### src/rtl/cpu_seq.sv
// Multi-cycle instruction sequencer: fetch, decode, execute, optional memory
// access and writeback. Owns the PC and instruction register, gates the
// control unit's register-file write to the writeback cycle, and halts with
// a sticky fault code on illegal opcodes, memory timeouts or misaligned
// branch/jump targets.
module cpu_seq #(
  parameter logic [31:0] RESET_PC = 32'h0000_0000,
  parameter int unsigned TIMEOUT  = 255,
  parameter logic [31:0] NOP_INST = 32'h0000_0013
) (
  input  logic        i_clk,
  input  logic        i_rst_n,
  output logic        o_imem_req,
  output logic [31:0] o_imem_addr,
  input  logic        i_imem_ack,
  input  logic [31:0] i_imem_rdata,
  output logic [31:0] o_inst,
  output logic [31:0] o_pc,
  input  logic        i_lsu_active,
  output logic        o_dmem_req,
  input  logic        i_dmem_ack,
  input  logic        i_regfile_we,
  output logic        o_regfile_we,
  input  logic        i_bu_taken,
  input  logic [31:0] i_alu_result,
  output logic        o_retire,
  output logic [31:0] o_retire_cnt,
  output logic        o_halt,
  output logic [2:0]  o_fault
);

  typedef enum logic [2:0] {
    S_FETCH,
    S_DECODE,
    S_EXEC,
    S_MEM,
    S_WB,
    S_HALT
  } state_e;

  typedef enum logic [2:0] {
    F_NONE     = 3'd0,
    F_ILLEGAL  = 3'd1,
    F_IMEM_TO  = 3'd2,
    F_DMEM_TO  = 3'd3,
    F_MISALIGN = 3'd4
  } fault_e;

  // Opcodes the datapath implements; anything else (MSCMEM, SYSTEM, ...)
  // is treated as illegal.
  localparam logic [6:0] OP_ALU    = 7'b0110011;
  localparam logic [6:0] OP_ALUI   = 7'b0010011;
  localparam logic [6:0] OP_LOAD   = 7'b0000011;
  localparam logic [6:0] OP_STORE  = 7'b0100011;
  localparam logic [6:0] OP_BRANCH = 7'b1100011;
  localparam logic [6:0] OP_JAL    = 7'b1101111;
  localparam logic [6:0] OP_JALR   = 7'b1100111;
  localparam logic [6:0] OP_LUI    = 7'b0110111;
  localparam logic [6:0] OP_AUIPC  = 7'b0010111;

  // Last wait count that may still see an ack; a wait of TIMEOUT-1 cycles
  // (ack in the TIMEOUT-th cycle of the state) is accepted.
  localparam logic [15:0] CNT_LAST = 16'(TIMEOUT - 1);

  state_e      state_q, state_d;
  logic [31:0] pc_q, pc_d;
  logic [31:0] inst_q, inst_d;
  logic [15:0] cnt_q, cnt_d;
  logic [31:0] retire_cnt_q, retire_cnt_d;
  logic [2:0]  fault_q, fault_d;

  logic        imem_req, dmem_req, regfile_we, retire;
  logic        opcode_legal;
  logic [31:0] target;
  logic        misaligned;

  // Branch/jump target with bit0 cleared; bit1 set means not word aligned.
  assign target     = i_alu_result & ~32'h0000_0001;
  assign misaligned = i_bu_taken & target[1];

  // Opcode legality decode of the latched instruction.
  always_comb begin
    // NOTE: every variable written here gets a default first so no path
    // leaves it unassigned, which would otherwise infer a latch.
    opcode_legal = 1'b0;
    case (inst_q[6:0])
      OP_ALU, OP_ALUI, OP_LOAD, OP_STORE, OP_BRANCH,
      OP_JAL, OP_JALR, OP_LUI, OP_AUIPC: opcode_legal = 1'b1;
      default:                           opcode_legal = 1'b0;
    endcase
  end

  // Next-state and output decode; the wait counter defaults to zero so it
  // clears on every state entry and only counts while waiting for an ack.
  always_comb begin
    state_d      = state_q;
    pc_d         = pc_q;
    inst_d       = inst_q;
    cnt_d        = '0;
    retire_cnt_d = retire_cnt_q;
    fault_d      = fault_q;
    imem_req     = 1'b0;
    dmem_req     = 1'b0;
    regfile_we   = 1'b0;
    retire       = 1'b0;

    case (state_q)
      S_FETCH: begin
        imem_req = 1'b1;
        if (i_imem_ack) begin
          inst_d  = i_imem_rdata;
          state_d = S_DECODE;
        end else if (cnt_q == CNT_LAST) begin
          fault_d = F_IMEM_TO;
          state_d = S_HALT;
        end else begin
          cnt_d = cnt_q + 16'd1;
        end
      end

      S_DECODE: begin
        if (!opcode_legal) begin
          fault_d = F_ILLEGAL;
          state_d = S_HALT;
        end else begin
          state_d = S_EXEC;
        end
      end

      S_EXEC: begin
        state_d = i_lsu_active ? S_MEM : S_WB;
      end

      S_MEM: begin
        dmem_req = 1'b1;
        if (i_dmem_ack) begin
          state_d = S_WB;
        end else if (cnt_q == CNT_LAST) begin
          fault_d = F_DMEM_TO;
          state_d = S_HALT;
        end else begin
          cnt_d = cnt_q + 16'd1;
        end
      end

      S_WB: begin
        if (misaligned) begin
          // The faulting instruction has no architectural effect.
          fault_d = F_MISALIGN;
          state_d = S_HALT;
        end else begin
          regfile_we   = i_regfile_we;
          retire       = 1'b1;
          retire_cnt_d = retire_cnt_q + 32'd1;
          pc_d         = i_bu_taken ? target : pc_q + 32'd4;
          state_d      = S_FETCH;
        end
      end

      S_HALT: begin
        state_d = S_HALT;
      end

      default: begin
        state_d = S_HALT;
      end
    endcase
  end

  // State and datapath registers with synchronous active-low reset.
  always_ff @(posedge i_clk) begin
    // NOTE: sequential state uses non-blocking assignments so every register
    // samples the pre-edge values regardless of statement order.
    if (!i_rst_n) begin
      state_q      <= S_FETCH;
      pc_q         <= RESET_PC;
      inst_q       <= NOP_INST;
      cnt_q        <= '0;
      retire_cnt_q <= '0;
      fault_q      <= F_NONE;
    end else begin
      state_q      <= state_d;
      pc_q         <= pc_d;
      inst_q       <= inst_d;
      cnt_q        <= cnt_d;
      retire_cnt_q <= retire_cnt_d;
      fault_q      <= fault_d;
    end
  end

  // Requests, write enable and retire drop in the reset cycle itself so an
  // in-flight memory request is withdrawn immediately.
  assign o_imem_req   = imem_req   & i_rst_n;
  assign o_dmem_req   = dmem_req   & i_rst_n;
  assign o_regfile_we = regfile_we & i_rst_n;
  assign o_retire     = retire     & i_rst_n;

  assign o_imem_addr  = pc_q;
  assign o_pc         = pc_q;
  assign o_inst       = inst_q;
  assign o_retire_cnt = retire_cnt_q;
  assign o_halt       = (state_q == S_HALT);
  assign o_fault      = fault_q;

endmodule

### config.mk
export PLATFORM = asap7
export DESIGN_NAME = cpu_seq
export DESIGN_NICKNAME = d
export VERILOG_FILES = /design/src/rtl/cpu_seq.sv
export SDC_FILE = /design/constraint.sdc
export NUM_CORES = 1
export LEC_CHECK = 0
export BUFFER_PORTS_ARGS = -buffer_cell BUFx2_ASAP7_75t_R
export CAP_MARGIN = 10
export CORE_ASPECT_RATIO = 0.5
export CORE_MARGIN = 0.5
export CORE_UTILIZATION = 45
export CORNER = WC
export CTS_CLUSTER_SIZE = 24
export DETAILED_ROUTE_END_ITERATION = 16
export GPL_TIMING_DRIVEN = 0
export PLACE_DENSITY = 0.73
export SETUP_SLACK_MARGIN = 5.0
export SYNTH_ARGS = -nofsm -noshare
export SYNTH_HDL_FRONTEND = slang
export SYNTH_SLANG_ARGS = --single-unit
### constraint.sdc
# times in ps, capacitances in fF
create_clock -name i_clk -period 728 [get_ports i_clk]
set_input_delay 145.6 -clock i_clk [delete_from_list [all_inputs] [get_ports i_clk]]
set_output_delay 145.6 -clock i_clk [all_outputs]
set_load 10 [all_outputs]
Word level (Yosys, flattened, before mapping):

Cells that the tools add are included.

* flip-flop bits (word level): 118
* input port bits: 71
* logic and storage cells: 68

* add/sub/neg operators: 3
* eq/ne operators: 21
* muxes and demuxes: 26
* bitwise operators: 6
* reduce and logical (&&, ||, !) cells: 6

Operator list (count)
* $mux 16: 3
* $mux 3: 12
* $add 32x1->32 const B: 1
* $add 32x3->32 const B: 1
* $mux 32: 1
* $pmux 16 s2: 1
* $eq 7x6->1 const B: 3
* $eq 7x7->1 const B: 3
* $add 16x1->16 const B: 1
* $eq 16x8->1 const B: 1
* $pmux 3 s5: 1
* $eq 7x5->1 const B: 2
* $ne 2x2->1 const B: 6
* $pmux 3 s4: 1
* $reduce_or 9->1: 1
* $eq 7x2->1 const B: 1
* $mux 1: 7
* $reduce_and 7->1: 1
* $eq 3x2->1 const B: 2
* $eq 3x3->1 const B: 2
* $and 1x1->1: 5
* $reduce_and 2->1: 2
* $reduce_bool 4->1: 1
* $eq 3x1->1 const B: 1
* other kinds (2): 2

Longest topological paths before layout:

* word-level depth: 5
* depth in mapped cells: 9

Worst setup path after synthesis:

Ideal clock, no wire load.

* path type: input to register
* start: in i_bu_taken
* end: reg retire_cnt_q[26], in the netlist o_retire_cnt[26]
* setup time: 28.1 ps
* arrival time: 525.7 ps
* data required time: 699.9 ps
* slack: 174.2 ps
* cell stages on the path: 8
* path buffers: 2
* cell sequence: AND2x2 > OR4x1 > BUFx2 > OR5x1 > BUFx2 > OR4x1 > XNOR2x2 > AND2x2

* word-level cells in the longest chain between the ends: 3

RTL lines
* start: declaration: line 24 `input logic i_bu_taken,`
* $and 1x1->1: line 79 `assign misaligned = i_bu_taken & target[1];`
* $not 1->1 (no line)
* $reduce_and 2->1 (no line)
* end signal: assignment: line 186 `retire_cnt_q <= retire_cnt_d;`
* end: declaration: line 69 `logic [31:0] retire_cnt_q, retire_cnt_d;`

No other way between the ends.
A chain may end at the register's enable or synchronous reset.

Worst setup path after layout:

* start: reg state_q[1]
* end: out o_regfile_we

* word-level cells in the longest chain between the ends: 3

RTL lines
* start: declaration: line 65 `state_e state_q, state_d;`
* start signal: assignment: line 182 `state_q <= state_d;`
* $eq 3x3->1: line 107 `case (state_q)`
* $mux 1: line 107
* $and 1x1->1: line 195 `assign o_regfile_we = regfile_we & i_rst_n;`
* end: declaration: line 23 `output logic o_regfile_we,`

No other way between the ends.

==> summary.log <==
[sta] slew margin rel. 53.3%
[clock_network] clock tree root buffer cell BUFx4_ASAP7_75t_R
[layout] fin nets 1084
[worst_setup_path] Worst EP arrival 501 ps
[clock_network] clock latency at the later pin of the worst-skew pair 121 ps
[placement] estimated wirelength of the detail-placed design 1.60 mm
[placement] number of cells after detailed placement 1068
[yosys] sequential element share of the synthesized area 36.6%
[clock_network] TritonCTS clock tree built
[detailed_routing] detailed-route via count 7659
[layout] most common cell after layout, fill and taps aside BUFx2_ASAP7_75t_R
[yosys] post-synthesis cell area 93.1 um2
[sta] Least-Margin Pin Slew 149 ps
[clock_network] level count of the clock H-tree 4
[power] static leakage power 1700 nW
[clock_network] Post-CTS Hold Buffers 0
[run] count of maximum capacitance violations 0
[worst_setup_path] Critical-path top delay cell DFFHQNx1_ASAP7_75t_R
[hold_path] path type of the worst min-delay path input pin to register
[yosys] compound-cell area share of the yosys netlist 16.5%
[sta] final-report max-slew violation count 0
[sta] ratio of final minimum period to clock period 88.8%
[power] pwr/cell area 5790 nW/um2
[clock_network] Max Root-Sink Buffers 2
[yosys] area share of the leading cell type in the synthesized netlist 36.6%
[run_status] status finished clean
[yosys] instance count of the mapped netlist 790
[detailed_routing] via density per instance 6.98
[layout] number of fill cells 1140
[floorplanning] Die Outline Area 238 um2
[sta] setup skew after layout 7.43 ps
[detailed_routing] 1st-iter DRT viols 213
[worst_setup_path] cell mode on critical path BUFx2_ASAP7_75t_R
[floorplanning] width of the die 21.3 um
[grt] Overflow after GRT 0
[clock_network] post-CTS repair timing setup buffer count 0
[yosys] number of synthesized register bits 117
[grt] number of global-route vias before repair 7087
[sta] final critical path time including I/O delays and setup 647 ps
[sta] setup_tns 0 ps
[grt] maximum number of pins on one net before global-route repair 17
[sta] RSZ-0062 raised after global routing false
[placement] port buffer count 203
[yosys] average cell area after synthesis 0.118 um2
[layout] Layout Area Growth over Synthesis 23.5%
[yosys] dominant synthesized flop cell DFFHQNx1_ASAP7_75t_R
[grt] global-route wire length before repair 3.23 mm
[floorplanning] Std-Cell Core Area 203 um2
[placement] Placer Congestion 0.572
[worst_setup_path] buffer and inverter count on the worst path 3
[layout] most used cells in the layout excluding fill and tap cells BUFx2_ASAP7_75t_R, DFFHQNx1_ASAP7_75t_R, INVx1_ASAP7_75t_R, OR2x2_ASAP7_75t_R, OR3x1_ASAP7_75t_R
[floorplanning] height of the chip 11.2 um
[floorplanning] count of boundary I/O pins 207
[yosys] share of synthesized cell area in and, or, nand and nor gates 27.9%
[hold_path] Hold Path Depth 2
[worst_setup_path] cell chain of the critical path BUFx3, NAND2x2, NOR3x1, BUFx2, AND3x1, BUFx2
[sta] maximum operating frequency 1550 MHz
[layout] multi-input logic area 46.2 um2
[layout] fraction of layout cells with a size suffix above 1 50.9%
[yosys] warning count from the yosys run 1
[worst_setup_path] crit path launch type register
[clock_network] CTS clock-pin slew for the worst setup and hold paths 21 ps
[worst_setup_path] Worst path top cell family by delay buffers and inverters
[layout] sequential cell area 34.1 um2
[detailed_routing] wirelength, routed 2.07 mm
[grt] GRT Util Overall 10.5%
[floorplanning] number of placement rows 37
[yosys] number of distinct standard cells referenced by the synthesized netlist 33
[detailed_routing] first-pass detailed-route iteration total 4
[layout] post-route non-filler standard cell count 1098
[worst_setup_path] maximum net fanout on the critical path 10
[worst_setup_path] endpoint required time on the critical path 582 ps
[clock_network] cts repair resizes 0
[yosys] XOR/XNOR Fraction of Synth Area 5.20%
[yosys] combinational family with the most area after synthesis simple AND/OR/NAND/NOR gates
[yosys] dominant cell type by area after synthesis DFFHQNx1_ASAP7_75t_R
[yosys] ranking of synthesized cells by area DFFHQNx1_ASAP7_75t_R, BUFx2_ASAP7_75t_R, INVx1_ASAP7_75t_R
[yosys] Async SR Flop Fraction 0%
[sta] number of failing setup endpoints in the final timing report 0
[power] Overall Power 667 uW
[worst_setup_path] Worst R2R Path Depth 8
[layout] number of diodes 0
[worst_setup_path] kind of end point of the critical path primary output
[worst_setup_path] maximum cell stage delay along the critical path 75 ps
[worst_setup_path] Critical Path Stages 6
[detailed_routing] count of antenna-violating nets left after detailed routing 0
[detailed_routing] Routed WL per cell 1.89 um
[clock_network] TritonCTS sink count 117
[clock_network] number of buffers created by CTS 17
[worst_setup_path] crit path kind register to primary output
[sta] endpoints failing hold 0
[detailed_routing] number of design rule violations left after detail routing 0
[power] worst-case vdd ir drop 1730 uV
[yosys] adder-cell area share of the yosys netlist 0%
[floorplanning] effective utilization at floorplan 45.9%
[worst reg2reg max path: stages, from the launching register on]
cell                  delay (ps)
DFFHQNx1_ASAP7_75t_R          99
OR5x1_ASAP7_75t_R             78
BUFx3_ASAP7_75t_R             40
OR4x1_ASAP7_75t_R             83
OR4x1_ASAP7_75t_R             97
OR3x1_ASAP7_75t_R             56
OA21x2_ASAP7_75t_R            37
OA211x2_ASAP7_75t_R           50
BUFx6f_ASAP7_75t_R            27
[metrics by stage]
| step | area, um2 | setup WS [ps] | hold WS [ps] | util, % |
|---|---|---|---|---|
| after CTS | 115 | 75.1 | 58.8 | 56.7 |
| after detailed placement | 110 | 114 | 90.0 | 54.3 |
| after global routing | 115 | 60.4 | 55.1 | 56.7 |
| final | 115 | 81.3 | 64.1 | 56.7 |
| after floorplan | 93.2 | 174 | 86.2 | - |
| after global placement | 110 | 116 | 89.9 | 54.3 |
[cell families after synthesis]
family,Yosys count
simple gates,283
other cells,1
xor+xnor,30
buf+inv,219
flops,117
compound gates,140
[registers in the layout, indices dropped and copies added, names as in the netlist]
| register | flops |
|---|---|
| state_q | 3 |
| o_fault | 3 |
| o_retire_cnt | 32 |
| cnt_q | 16 |
| o_inst | 32 |
| o_imem_addr | 31 |
[path summary, 6_finish.rpt]
| path | slack, ps | start | end |
|---|---|---|---|
| max | 81 | state_q[1] | o_regfile_we |
| min | 64 | i_alu_result[3] | o_imem_addr[3] |
| max reg2reg | 155 | o_imem_addr[6] | o_imem_addr[26] |
| min reg2reg | 92 | cnt_q[11] | cnt_q[11] |
[where the power goes]
group	internal (mW)	switching, mW
clock network	0.103	0.0590
registers	0.192	0.0119
logic	0.110	0.189
[cells in the mapped netlist, types with 21 or more instances]
cell	instances
OR2x2_ASAP7_75t_R	50
XNOR2x2_ASAP7_75t_R	26
OA211x2_ASAP7_75t_R	38
AND2x2_ASAP7_75t_R	42
OR4x1_ASAP7_75t_R	35
DFFHQNx1_ASAP7_75t_R	117
AND3x1_ASAP7_75t_R	40
BUFx2_ASAP7_75t_R	100
OA21x2_ASAP7_75t_R	21
OR3x1_ASAP7_75t_R	47
AO21x1_ASAP7_75t_R	44
NAND2x1_ASAP7_75t_R	36
INVx1_ASAP7_75t_R	115
[final cells by class]
| class | count | area share (%) |
|---|---|---|
| Sequential cell | 117 | 29.7 |
| Inverter | 115 | 4.37 |
| Clock inverter | 1 | 0.0634 |
| Tie cell | 2 | 0.0760 |
| Multi-Input combinational cell | 453 | 40.2 |
| Tap cell | 74 | 1.88 |
| Clock buffer | 29 | 4.22 |
| Buffer | 104 | 6.69 |
| Timing Repair Buffer | 203 | 12.9 |
[routing by layer]
metal,wire (um),track usage (%),share of wire (%),vias to the layer above
M3,916,19.5,44,488
M5,117,4.10,5.6,0
M4,191,3.66,9.2,165
M2,846,24.5,41,3983
M6,0,0,0,0
M1,-,-,-,3023
M7,0,0,0,-
Power figures use the tool's default switching activity.
